===== src/rtl/ppu_fetch_sched_if.sv =====
// PPU byte-stream bus: tile-memory read port, PPU stb/ack port, host port.
// master = scheduler side, slave = memory/PPU/host side.
interface ppu_fetch_sched_if #(
    parameter int ADDR_W = 16
);
    logic [ADDR_W-1:0] mem_addr;
    logic              mem_req;
    logic [7:0]        mem_rdata;
    logic              mem_ack;
    logic [7:0]        ppu_data;
    logic              ppu_stb;
    logic              ppu_ack;
    logic [7:0]        host_data;
    logic              host_stb;
    logic              host_ack;

    modport master (
        output mem_addr, mem_req, ppu_data, ppu_stb, host_ack,
        input  mem_rdata, mem_ack, ppu_ack, host_data, host_stb
    );

    modport slave (
        input  mem_addr, mem_req, ppu_data, ppu_stb, host_ack,
        output mem_rdata, mem_ack, ppu_ack, host_data, host_stb
    );
endinterface


===== src/rtl/ppu_fetch_sched.sv =====
// Line fetch scheduler: per line sync, reads LINE_BYTES bytes from tile
// memory and pushes them to the PPU. Host port enabled by PPU_SCHED_HOST_EN.
module ppu_fetch_sched #(
    parameter int LINE_BYTES = 32,
    parameter int LINES      = 32,
    parameter int ADDR_W     = 16
) (
    input  logic              clk,
    input  logic              rst,
    input  logic              sync,
    input  logic              vsync,
    input  logic [ADDR_W-1:0] base_addr,
    ppu_fetch_sched_if.master bus,
    output logic              busy,
    output logic              overrun
);
    localparam int BW = (LINE_BYTES > 1) ? $clog2(LINE_BYTES) : 1;
    localparam int LW = (LINES > 1) ? $clog2(LINES) : 1;

    typedef enum logic [1:0] {
        IDLE = 2'd0,
        MREQ = 2'd1,
        PUSH = 2'd2,
        HOST = 2'd3
    } state_t;

    state_t            state;
    logic              sync_q;
    logic              vsync_q;
    logic [ADDR_W-1:0] base_q;
    logic [LW-1:0]     line_idx;
    logic [BW-1:0]     byte_idx;
    logic              restart_q;
    logic              sync_pend;

    logic              sync_rise;
    logic              vsync_rise;
    logic [LW-1:0]     line_cur;
    logic [LW-1:0]     line_inc;
    logic [ADDR_W-1:0] base_cur;
    logic              restart;
    logic              last_byte;
    logic [ADDR_W-1:0] addr0;
    logic [ADDR_W-1:0] addr_nx;

    function automatic logic [ADDR_W-1:0] calc_addr(
        input logic [ADDR_W-1:0] b,
        input logic [LW-1:0]     l,
        input logic [BW-1:0]     i
    );
        return b + ADDR_W'(l) * ADDR_W'(LINE_BYTES) + ADDR_W'(i);
    endfunction

    // Edge detects; vsync zeroes the line index ahead of any same-cycle use
    always_comb begin
        sync_rise  = sync & ~sync_q;
        vsync_rise = vsync & ~vsync_q;
        line_cur   = vsync_rise ? '0 : line_idx;
        line_inc   = (line_cur == LW'(LINES - 1)) ? '0 : line_cur + 1'b1;
        base_cur   = sync_rise ? base_addr : base_q;
        restart    = restart_q | sync_rise;
        last_byte  = (byte_idx == BW'(LINE_BYTES - 1));
        addr0      = calc_addr(base_cur, line_cur, '0);
        addr_nx    = calc_addr(base_cur, line_cur, byte_idx + 1'b1);
    end

    // Fetch/push/host sequencer with registered outputs
    always_ff @(posedge clk) begin
        if (rst) begin
            state        <= IDLE;
            sync_q       <= 1'b0;
            vsync_q      <= 1'b0;
            base_q       <= '0;
            line_idx     <= '0;
            byte_idx     <= '0;
            restart_q    <= 1'b0;
            sync_pend    <= 1'b0;
            bus.mem_addr <= '0;
            bus.mem_req  <= 1'b0;
            bus.ppu_data <= '0;
            bus.ppu_stb  <= 1'b0;
            bus.host_ack <= 1'b0;
            busy         <= 1'b0;
            overrun      <= 1'b0;
        end else begin
            bus.host_ack <= 1'b0;
            sync_q       <= sync;
            vsync_q      <= vsync;
            if (sync_rise)  base_q   <= base_addr;
            if (vsync_rise) line_idx <= '0;
            unique case (state)
                IDLE: begin
                    if (sync_rise) begin
                        state        <= MREQ;
                        byte_idx     <= '0;
                        bus.mem_req  <= 1'b1;
                        bus.mem_addr <= addr0;
                        busy         <= 1'b1;
                    end
`ifdef PPU_SCHED_HOST_EN
                    else if (bus.host_stb) begin
                        state        <= HOST;
                        bus.ppu_data <= bus.host_data;
                        bus.ppu_stb  <= 1'b1;
                        busy         <= 1'b1;
                    end
`endif
                end
                MREQ: begin
                    if (sync_rise) begin
                        overrun   <= 1'b1;
                        restart_q <= 1'b1;
                    end
                    if (bus.mem_ack) begin
                        if (restart) begin
                            // request already acked; fetched byte is stale
                            restart_q    <= 1'b0;
                            byte_idx     <= '0;
                            bus.mem_addr <= addr0;
                        end else begin
                            state        <= PUSH;
                            bus.mem_req  <= 1'b0;
                            bus.ppu_data <= bus.mem_rdata;
                            bus.ppu_stb  <= 1'b1;
                        end
                    end
                end
                PUSH: begin
                    if (sync_rise) begin
                        overrun   <= 1'b1;
                        restart_q <= 1'b1;
                    end
                    if (bus.ppu_ack) begin
                        bus.ppu_stb <= 1'b0;
                        if (restart) begin
                            state        <= MREQ;
                            restart_q    <= 1'b0;
                            byte_idx     <= '0;
                            bus.mem_req  <= 1'b1;
                            bus.mem_addr <= addr0;
                        end else if (last_byte) begin
                            state    <= IDLE;
                            busy     <= 1'b0;
                            line_idx <= line_inc;
                        end else begin
                            state        <= MREQ;
                            byte_idx     <= byte_idx + 1'b1;
                            bus.mem_req  <= 1'b1;
                            bus.mem_addr <= addr_nx;
                        end
                    end
                end
                HOST: begin
                    if (sync_rise) sync_pend <= 1'b1;
                    if (bus.ppu_ack) begin
                        bus.ppu_stb  <= 1'b0;
                        bus.host_ack <= 1'b1;
                        if (sync_pend | sync_rise) begin
                            state        <= MREQ;
                            sync_pend    <= 1'b0;
                            byte_idx     <= '0;
                            bus.mem_req  <= 1'b1;
                            bus.mem_addr <= addr0;
                        end else begin
                            state <= IDLE;
                            busy  <= 1'b0;
                        end
                    end
                end
                default: state <= IDLE;
            endcase
        end
    end
endmodule


===== src/flat_wrapper.sv =====
// flat-port wrapper written by rule: the top's interface ports become plain ports
module ppu_fetch_sched_flat 
#(
    parameter int LINE_BYTES = 32,
    parameter int LINES      = 32,
    parameter int ADDR_W     = 16
)
  (clk, rst, sync, vsync, base_addr, busy, overrun, bus_mem_addr, bus_mem_req, bus_ppu_data, bus_ppu_stb, bus_host_ack, bus_mem_rdata, bus_mem_ack, bus_ppu_ack, bus_host_data, bus_host_stb);
  ppu_fetch_sched_if #(.ADDR_W(ADDR_W)) bus_i ();
  input  logic clk;
  input  logic rst;
  input  logic sync;
  input  logic vsync;
  input  logic [ADDR_W-1:0] base_addr;
  output logic busy;
  output logic overrun;
  output wire logic [$bits(bus_i.mem_addr)-1:0] bus_mem_addr;
  output wire logic [$bits(bus_i.mem_req)-1:0] bus_mem_req;
  output wire logic [$bits(bus_i.ppu_data)-1:0] bus_ppu_data;
  output wire logic [$bits(bus_i.ppu_stb)-1:0] bus_ppu_stb;
  output wire logic [$bits(bus_i.host_ack)-1:0] bus_host_ack;
  input wire logic [$bits(bus_i.mem_rdata)-1:0] bus_mem_rdata;
  input wire logic [$bits(bus_i.mem_ack)-1:0] bus_mem_ack;
  input wire logic [$bits(bus_i.ppu_ack)-1:0] bus_ppu_ack;
  input wire logic [$bits(bus_i.host_data)-1:0] bus_host_data;
  input wire logic [$bits(bus_i.host_stb)-1:0] bus_host_stb;
  assign bus_mem_addr = bus_i.mem_addr;
  assign bus_mem_req = bus_i.mem_req;
  assign bus_ppu_data = bus_i.ppu_data;
  assign bus_ppu_stb = bus_i.ppu_stb;
  assign bus_host_ack = bus_i.host_ack;
  assign bus_i.mem_rdata = bus_mem_rdata;
  assign bus_i.mem_ack = bus_mem_ack;
  assign bus_i.ppu_ack = bus_ppu_ack;
  assign bus_i.host_data = bus_host_data;
  assign bus_i.host_stb = bus_host_stb;
  ppu_fetch_sched #(.LINE_BYTES(LINE_BYTES), .LINES(LINES), .ADDR_W(ADDR_W)) u_core (.clk(clk), .rst(rst), .sync(sync), .vsync(vsync), .base_addr(base_addr), .bus(bus_i), .busy(busy), .overrun(overrun));
endmodule

===== config.mk =====
export PLATFORM = ihp-sg13g2
export DESIGN_NAME = ppu_fetch_sched_flat
export DESIGN_NICKNAME = d
export VERILOG_FILES = /design/src/rtl/ppu_fetch_sched_if.sv /design/src/rtl/ppu_fetch_sched.sv /design/src/flat_wrapper.sv
export SDC_FILE = /design/constraint.sdc
export NUM_CORES = 1
export LEC_CHECK = 0
export ABC_AREA = 1
export BUFFER_PORTS_ARGS = -buffer_cell sg13g2_buf_2
export CORE_MARGIN = 20
export CORE_UTILIZATION = 50
export CTS_CLUSTER_DIAMETER = 100
export CTS_CLUSTER_SIZE = 4
export DETAILED_ROUTE_END_ITERATION = 16
export HOLD_SLACK_MARGIN = 0.05
export PLACE_DENSITY = 0.83
export SLEW_MARGIN = 15
export SYNTH_ARGS = -nofsm -noshare
export SYNTH_HDL_FRONTEND = slang
export SYNTH_SLANG_ARGS = --single-unit
export TNS_END_PERCENT = 1

===== constraint.sdc =====
create_clock -name clk -period 5.3 [get_ports clk]
set_input_delay 1.06 -clock clk [delete_from_list [all_inputs] [get_ports clk]]
set_output_delay 1.06 -clock clk [all_outputs]
set_load 0.02 [all_outputs]

==> reports/summary.txt, run 1 <==
Post-DP HPWL = 8.42 mm
Fillcell total = 609
Clk sinks = 61
Final hold vios = 0
Clock Path Buffers = 2
Failing checks = max-fanout violations
Worst Tran Pin Value = 0.277 ns
WP data required = 5.52 ns
TritonCTS clock tree = built
Worst setup SP type = input pin
Dominant synthesized flop cell = dfrbpq_1
Final setup viols = 0
TritonCTS Buffers = 17
Row count = 28
Fmax = 331 MHz
DR WL Metal3 = 4.38 mm
Overall routed net length = 10.4 mm
Metal4 WL post-DR = 354 µm
Worst path cell trace = buf_2, nand2_2, buf_1, o21ai_1, xnor2_1, nand2_1, nand2_2, nand2_2, nand2_2, nand2_2, nand2_2, nand3_1, nor3_2, nand3_1, nor3_2, nand3_1, nand2_1, nand2_1, nor2b_1, nor2b_1
Cell count after synthesis = 403
Nets@finish = 585
Initial drt markers = 146
Die Y = 149 µm
Slowest CP cell = o21ai_1
H-tree Lvls = 4
IO Pins = 68
Tmin final = 3.02 ns
Antenna violations before repair = 0
Postcts setup bufs = 0
Buffers & Inverters on Critical Path = 2
Placed insts = 527
Hold buffer count at CTS = 0
Vias per cell = 5.16
Crit share post-route = 0.570
Fin cells = 547
Area Growth Syn to Fin = 23.6%
Gpl congestion = 0.517
GRT Total Usage = 0.0655
Top cell family by delay on the critical path = simple AND/OR/NAND/NOR gates
Via Count = 2823
DR pass1 iterations = 4
Ratio of cells with drive above 1 in the final layout = 0.154
Crit path largest cell delay = 0.23 ns
Initial Utilization = 0.518
RSZ-0062 raised after global routing = false
Synth warn = 1
Grt Metal4 use = 0
Pins over their fanout limit = 1
Cts repair resizes = 0
Setup Skew = 0.00330 ns
Wl on Metal2 = 5.67 mm
Path type of the worst min-delay path = reg -> reg
Yosys top cell area share = 0.503
Most frequent cells in the layout = dfrbpq_1 (61), tiehi (61), buf_2 (58), inv_1 (57), nand2_1 (53)
Core ar. = 11500 µm²
Largest cells by area after synthesis = dfrbpq_1 (50%), a21oi_1 (6.7%), nand2_1 (6.5%)
Area of the die = 22200 µm²
Grt peak-use layer = Metal2
Power per Cell Area = 208 nW/µm²
Setup TNS = 0 ns
Synth Register Bits = 61
Worst-path fanout max = 8
Synth area leader = dfrbpq_1
Final ANT Viol Nets = 0
Clock slew seen by the registers of the worst setup and hold paths = 0.03 ns
Port-buffer cells = 58
Vias in the first global route = 2775
WP data arrival = 3.24 ns
Synth cell types = 24
VDD IR-drop max = 3880 µV
Leak Pwr = 295 nW
Overflow after GRT = 0
Die Wd = 149 µm
CP Capture Type = flip-flop
Drt drc = 0
Sequential-to-total area share from yosys stat = 0.503
CP Class = in -> reg
Crit-path most repeated cell = nand2_2
Maxcap violations = 0
Well Taps = 0
Outcome = finished, violations left
Diode count = 0
GR Metal3 Demand/Resource = 0.101
Final Slew Violations = 0
Maximum number of pins on one net before global-route repair = 17
Skew-Pair Late Insertion Delay = 0.33 ns
Rel. slew slack = 0.890
GR Metal2 Demand/Resource = 0.169
Global-route wire length before repair = 16.2 mm
Wirelength per Cell = 19.0 µm
Post-Syn Area = 5940 µm²
Clock root buffer = buf_4
Syn Area/Cell = 14.7 µm²
-- where the power goes --
part / switching, mW / internal [mW]
sequential: 0.0361 / 0.769
combinational: 0.231 / 0.134
clock: 0.128 / 0.229
total: 0.395 / 1.13
-- registers in the layout, indices dropped and copies added, names as in the netlist, 2 cells and up --
register	flops
u_core.bus.mem_addr	16
u_core.bus.ppu_data	8
u_core.base_q	16
u_core.line_idx	5
u_core.byte_idx	5
u_core.state	2
-- per-stage QoR --
step | instance area [µm²] | total power, mW | utilization | hold slack (ns) | worst slack (ns)
2_1_floorplan | 6380 | 1.05 | - | 0.277 | 2.55
3_3_place_gp | 6940 | 1.17 | 0.604 | 0.286 | 2.05
3_5_place_dp | 6940 | 1.18 | 0.604 | 0.296 | 1.93
4_1_cts | 7350 | 1.54 | 0.640 | 0.306 | 2.28
5_1_grt | 7350 | 1.61 | 0.640 | 0.323 | 2.08
6_report | 7350 | 1.53 | 0.640 | 0.295 | 2.28
-- path summary, 6_finish.rpt --
kind	depth (start not counted)	from	slack [ns]	end
worst max register to register	20	u_core.sync_q	2.87	u_core.bus.mem_addr[15]
worst max-delay path	20	sync	2.28	u_core.bus.mem_addr[15]
worst min-delay path	2	u_core.overrun	0.30	u_core.overrun
worst min register to register	2	u_core.overrun	0.30	u_core.overrun
-- cells in the mapped netlist, types with 2 or more instances --
cell / number
nand2b_1: 14
nand3_1: 10
dfrbpq_1: 61
a21oi_1: 44
nor2b_1: 8
buf_1: 12
inv_1: 54
and2_1: 9
mux2_1: 6
xnor2_1: 16
nor3_1: 13
o21ai_1: 39
a221oi_1: 2
nand2_1: 53
nor2_1: 38
xor2_1: 8
a22oi_1: 3
nor3_2: 2
nand2_2: 6
-- worst reg2reg max path, stage delays in order (launching register included) --
cell and delay (ns):
dfrbpq_1 0.19, inv_4 0.03, nand2_2 0.09, buf_1 0.16, o21ai_1 0.23, xnor2_1 0.18, nand2_1 0.11, nand2_2 0.06
nand2_2 0.06, nand2_2 0.05, nand2_2 0.05, nand2_2 0.04, nand3_1 0.16, nor3_2 0.19, nand3_1 0.20, nor3_2 0.17
nand3_1 0.14, nand2_1 0.06, nand2_1 0.05, nor2b_1 0.06, nor2b_1 0.03
-- routing by layer --
layer,share of wire,vias up
Metal4,0.034,0
Metal2,0.54,1204
Metal1,-,1567
Metal5,0,-
Metal3,0.42,52
-- layout make-up --
cell class / count / area, µm² / area share
Sequential cell: 61 / 2990 / 0.407
Multi-Input combinational cell: 272 / 2530 / 0.345
Timing Repair Buffer: 78 / 671 / 0.0914
Tie cell: 61 / 443 / 0.0603
Clock buffer: 17 / 392 / 0.0533
Inverter: 55 / 305 / 0.0415
Clock inverter: 3 / 16.3 / 0.00222
-- cell families (layout without fill, tap and decap cells) --
kind of cell    count (synthesis)  in the layout  synth area share
simple gates                  154            154             0.212
compound gates                 88             88             0.137
buf+inv                        69            153            0.0699
flops                          61             61             0.503
xor+xnor                       24             24            0.0586
mux                             6              6            0.0183
other cells                     1             61           0.00122
No activity file was read; power rests on OpenSTA's default activity.
==> run 2, diff against run 1 <==
==> constraint.sdc (replaced) <==
create_clock -name clk -period 3.1 [get_ports clk]
set_input_delay 0.62 -clock clk [delete_from_list [all_inputs] [get_ports clk]]
set_output_delay 0.62 -clock clk [all_outputs]
set_load 0.02 [all_outputs]
==> run 2 against run 1 <==
The flow still finishes with violations (max-fanout violations). Design area about the same. Setup slack got worse by 1.6 ns. Largest power group unchanged. Flip-flop and latch count unchanged. Via count fell by 0.43%. Critical endpoint unchanged. Combinational power increased by 72%. Core utilization hardly changed. Global-route usage rose by 0.38 points. First-iteration DRC count is 23% lower. Sequential power is 71% higher. Sequential share of layout area about the same. Clock power up 71%. Non-clock buffer count is the same.
==> reports/summary.txt, run 2 (same netlist as run 1, synthesis figures left out) <==
CP Class = in -> reg
Wirelength per Cell = 19.3 µm
Post-DP HPWL = 8.66 mm
Port-buffer cells = 58
Diode count = 0
Vias in the first global route = 2909
Die Y = 149 µm
Placed Instance Area = 6940 µm²
Final Slew Violations = 0
VDD IR-drop max = 5180 µV
Worst-path fanout max = 8
Clock root buffer = buf_4
R2r endpoint = u_core.bus.mem_addr[15]
Drt drc = 0
Maxcap violations = 0
Crit share post-route = 0.790
H-tree Lvls = 4
RSZ-0062 raised after global routing = false
Initial drt markers = 113
Path type of the worst min-delay path = reg -> reg
Initial Utilization = 0.518
WP data required = 3.32 ns
Power per Cell Area = 356 nW/µm²
Cts repair resizes = 0
Rel. slew slack = 0.890
Final hold vios = 0
Worst setup SP type = input pin
GRT Total Usage = 0.0692
Setup Skew = 0.00296 ns
Clk sinks = 61
Failing checks = max-fanout violations
Maximum number of pins on one net before global-route repair = 17
Reg2Reg Depth = 21
Leak Pwr = 291 nW
Top flop regs = u_core.base_q (16), u_core.bus.mem_addr (16), u_core.bus.ppu_data (8)
Fillcell total = 619
Overall routed net length = 10.6 mm
Ratio of cells with drive above 1 in the final layout = 0.155
Overflow after GRT = 0
Hold depth = 2
Pins over their fanout limit = 1
IO Pins = 68
Area Growth Syn to Fin = 23.7%
Global-route wire length before repair = 17.3 mm
Worst Setup EP = u_core.bus.mem_addr[15]
CP Capture Type = flip-flop
Hold WS = 0.296 ns
Register-to-register setup slack = 0.80 ns
Final Cell Area = 7350 µm²
Fin cells = 547
Final setup viols = 0
Worst Tran Pin Value = 0.275 ns
Clock slew seen by the registers of the worst setup and hold paths = 0.03 ns
Die Wd = 149 µm
Final ANT Viol Nets = 0
Well Taps = 0
Setup TNS = 0 ns
Row count = 28
Tmin final = 2.45 ns
Via Count = 2811
Skew-Pair Late Insertion Delay = 0.33 ns
WP data arrival = 2.66 ns
Most frequent cells in the layout = dfrbpq_1 (61), tiehi (61), buf_2 (59), inv_1 (57), nand2_1 (53)
TritonCTS clock tree = built
FF-to-FF Start = u_core.sync_q
Gpl congestion = 0.516
Nets@finish = 585
Area of the die = 22200 µm²
Postcts setup bufs = 0
Core ar. = 11500 µm²
DR pass1 iterations = 4
Outcome = finished, violations left
Hold buffer count at CTS = 0
Clock Path Buffers = 2
Vias per cell = 5.14
Fmax = 409 MHz
Antenna violations before repair = 0
Worst setup path start = sync
TritonCTS Buffers = 17
Placed insts = 527
[run 2: cell types whose count changed in the layout (fill, tap and decap cells not counted)]
| cell | previous run | this run |
|---|---|---|
| buf_2 | 58 | 59 |
| buf_1 | 20 | 19 |
[run 2: final cells by class]
type	count	area (µm²)	share of cell area
sequential	61	2990	0.407
multi-input combinational	272	2530	0.344
timing repair buffer	78	673	0.0916
clock inverter	3	16.3	0.00222
tie	61	443	0.0602
clock buffer	17	392	0.0533
inverter	55	305	0.0415
[run 2: how the worst min path moves through the flow]
| stage | endpoint | slack [ns] | startpoint |
|---|---|---|---|
| final | u_core.overrun | 0.30 | u_core.overrun |
| after global routing | u_core.busy | 0.32 | u_core.busy |
| after CTS | u_core.base_q[0] | 0.30 | u_core.base_q[0] |
| after detailed placement | u_core.base_q[0] | 0.29 | u_core.base_q[0] |
| after global placement | u_core.base_q[0] | 0.29 | u_core.base_q[0] |
| after floorplan | u_core.restart_q | 0.28 | u_core.restart_q |
[run 2: power breakdown]
group          switching (mW)  internal, mW
clock                   0.219         0.391
sequential             0.0622          1.31
combinational           0.395         0.231
total                   0.677          1.94
[run 2: stage by stage]
stage | setup WS (ns) | power [mW] | util
floorplan | 0.790 | 1.80 | -
global placement | 0.416 | 1.99 | 0.604
detailed placement | 0.293 | 2.02 | 0.604
CTS | 0.643 | 2.64 | 0.640
global route | 0.420 | 2.76 | 0.640
finish | 0.652 | 2.61 | 0.640
[run 2: metal layers]
layer,part of all wire,global-route usage,wire [µm],vias to the layer above
Metal1,-,-,-,1566
Metal2,0.57,0.182,6080,1203
Metal3,0.41,0.104,4300,42
Metal4,0.019,0,202,0
Metal5,0,0,0,-
[run 2: critical path: stages]
cell and delay, ns:
buf_2 0.07, nand2_2 0.09, nand2_1 0.08, nand2_1 0.11, nand2_1 0.13, o21ai_1 0.17
nand2_1 0.09, nand2_2 0.06, nand2_2 0.05, nand2_2 0.05, nand2_2 0.05, nand2_2 0.04
nand3_1 0.18, nor3_2 0.20, nand3_1 0.21, nor3_2 0.15, nand3_1 0.13, nand2_1 0.05
nand2_1 0.05, nor2b_1 0.06, nor2b_1 0.03
==> run 3, diff against run 2 <==
==> constraint.sdc (replaced) <==
create_clock -name clk -period 2.4 [get_ports clk]
set_input_delay 0.48 -clock clk [delete_from_list [all_inputs] [get_ports clk]]
set_output_delay 0.48 -clock clk [all_outputs]
set_load 0.02 [all_outputs]
==> run 3 against run 2 <==
The run still ends with max-fanout violations unresolved. Global-route usage barely moved. Critical path depth shrank 3. Sequential power is 29% higher. First-iteration DRC count rose by 16%. Via count is 0.53% higher. Register-to-register slack got worse by 0.51 ns. Critical path type unchanged. Clock skew decreased by 0.00082 ns. Final cell count up 2.7%. Wire length up 1.7%.
==> reports/summary.txt, run 3 (same netlist as run 1, synthesis figures left out) <==
Outcome = finished, violations left
Failing checks = max-fanout violations
Hold path endpoint = u_core.base_q[0]
Worst-path fanout max = 6
Worst path cell trace = buf_2, nand2_2, buf_1, buf_1, mux2_1, xnor2_1, nand2_1, nand3_1, nand2_1, nor2_1, nand2_1, nor2_1, nand2_1, xor2_1, inv_1, nand3_1, nor2b_1, nor2b_1
Reg2Reg Depth = 18
CP Capture Type = flip-flop
Tmin final = 2.11 ns
Crit-path most repeated cell = nand2_1
TritonCTS Buffers = 17
R2r endpoint = u_core.bus.mem_addr[15]
Postcts setup bufs = 0
Setup Skew = 0.00214 ns
Final hold vios = 0
DR pass1 iterations = 4
Buffers & Inverters on Critical Path = 4
Hold depth = 2
Via Count = 2826
Global-route wire length before repair = 17.0 mm
GRT Total Usage = 0.0691
Slowest CP cell = mux2_1
Final Slew Violations = 0
Most frequent cells in the layout = dfrbpq_1 (61), tiehi (61), buf_2 (59), inv_1 (57), nand2_1 (53)
TritonCTS clock tree = built
Clock root buffer = buf_4
Rel. slew slack = 0.897
Crit path largest cell delay = 0.22 ns
Ratio of cells with drive above 1 in the final layout = 0.153
Worst Hold Launch = rst
Vias per cell = 5.03
Initial Utilization = 0.518
Overflow after GRT = 0
WP data required = 2.61 ns
Crit share post-route = 0.877
PnR Total Power = 3.42 mW
Drt drc = 0
CP Class = in -> reg
Post-DP HPWL = 8.88 mm
Fmax = 475 MHz
Finished Core Util = 0.651
Path type of the worst min-delay path = in -> reg
Maximum number of pins on one net before global-route repair = 17
Port-buffer cells = 58
Skew-Pair Late Insertion Delay = 0.33 ns
Cts repair resizes = 0
FF-to-FF Start = u_core.sync_q
Worst setup SP type = input pin
IO Pins = 68
Pins over their fanout limit = 1
Top cell family by delay on the critical path = simple AND/OR/NAND/NOR gates
Diode count = 0
Clock Path Buffers = 2
Clock slew seen by the registers of the worst setup and hold paths = 0.03 ns
Maxcap violations = 0
Area Growth Syn to Fin = 25.8%
Final ANT Viol Nets = 0
Top flop regs = u_core.base_q (16), u_core.bus.mem_addr (16), u_core.bus.ppu_data (8)
Nets@finish = 600
Core ar. = 11500 µm²
Well Taps = 0
H-tree Lvls = 4
Die Wd = 149 µm
Initial drt markers = 131
Vias in the first global route = 2868
VDD IR-drop max = 4070 µV
Register-to-register setup slack = 0.29 ns
Leak Pwr = 283 nW
Final setup viols = 0
Row count = 28
Overall routed net length = 10.8 mm
Clk sinks = 61
WP data arrival = 2.32 ns
Area of the die = 22200 µm²
Gpl congestion = 0.516
Die Y = 149 µm
RSZ-0062 raised after global routing = false
Hold buffer count at CTS = 0
Worst Tran Pin Value = 0.257 ns
Power per Cell Area = 457 nW/µm²
Wirelength per Cell = 19.1 µm
Antenna violations before repair = 0
==> run 3: cell count changes in the layout (fill, tap and decap cells not counted) <==
cell / delta
buf_1: +14
buf_8: +1
==> run 3: stage by stage <==
step	setup TNS, ns	instances	instance area, µm²	setup WS, ns	hold slack, ns
finish	0	562	7470	0.295	0.295
global route	0	562	7470	0.0752	0.274
CTS	0	562	7470	0.299	0.282
detailed placement	-0.0389	542	7070	-0.0389	0.298
global placement	0	542	7070	0.0640	0.287
floorplan	0	463	6380	0.230	0.277
==> run 3: layer usage <==
layer	GRT usage	wire length, µm	share of wire	up-vias
Metal5	0	0	0	-
Metal4	0	290	0.027	0
Metal3	0.0987	4290	0.40	48
Metal2	0.189	6180	0.57	1184
Metal1	-	-	-	1594
==> run 3: final cells by class <==
class,instances,area (µm²)
repair buffers,93,798
fillers,626,4010
tie cells,61,443
clock buffers,17,392
clock inverters,3,16.3
flip-flops and latches,61,2990
multi-input cells,272,2530
inverters,55,305
==> run 3: worst register-to-register path: stages (launching register included) <==
cell,delay (ns)
dfrbpq_1,0.20
inv_4,0.04
nand2_2,0.07
buf_1,0.16
buf_1,0.17
mux2_1,0.22
xnor2_1,0.12
nand2_1,0.09
nand3_1,0.05
nand2_1,0.08
nor2_1,0.10
nand2_1,0.10
nor2_1,0.13
nand2_1,0.09
xor2_1,0.12
inv_1,0.04
nand3_1,0.08
nor2b_1,0.09
nor2b_1,0.04
==> run 3: how the worst max path moves through the flow <==
stage	slack (ns)	from	to	cells past startpoint
6_report	0.29	sync	u_core.bus.mem_addr[15]	18
5_1_grt	0.08	u_core.sync_q	u_core.bus.mem_addr[15]	19
4_1_cts	0.30	u_core.sync_q	u_core.bus.mem_addr[15]	18
3_5_place_dp	-0.04	sync	u_core.bus.mem_addr[15]	18
3_3_place_gp	0.06	sync	u_core.bus.mem_addr[15]	18
2_1_floorplan	0.23	sync	u_core.bus.mem_addr[15]	18
==> run 3: power by group <==
group	total (mW)	switching, mW	internal, mW
combinational	0.853	0.522	0.331
sequential	1.78	0.0800	1.70
clock	0.788	0.283	0.505
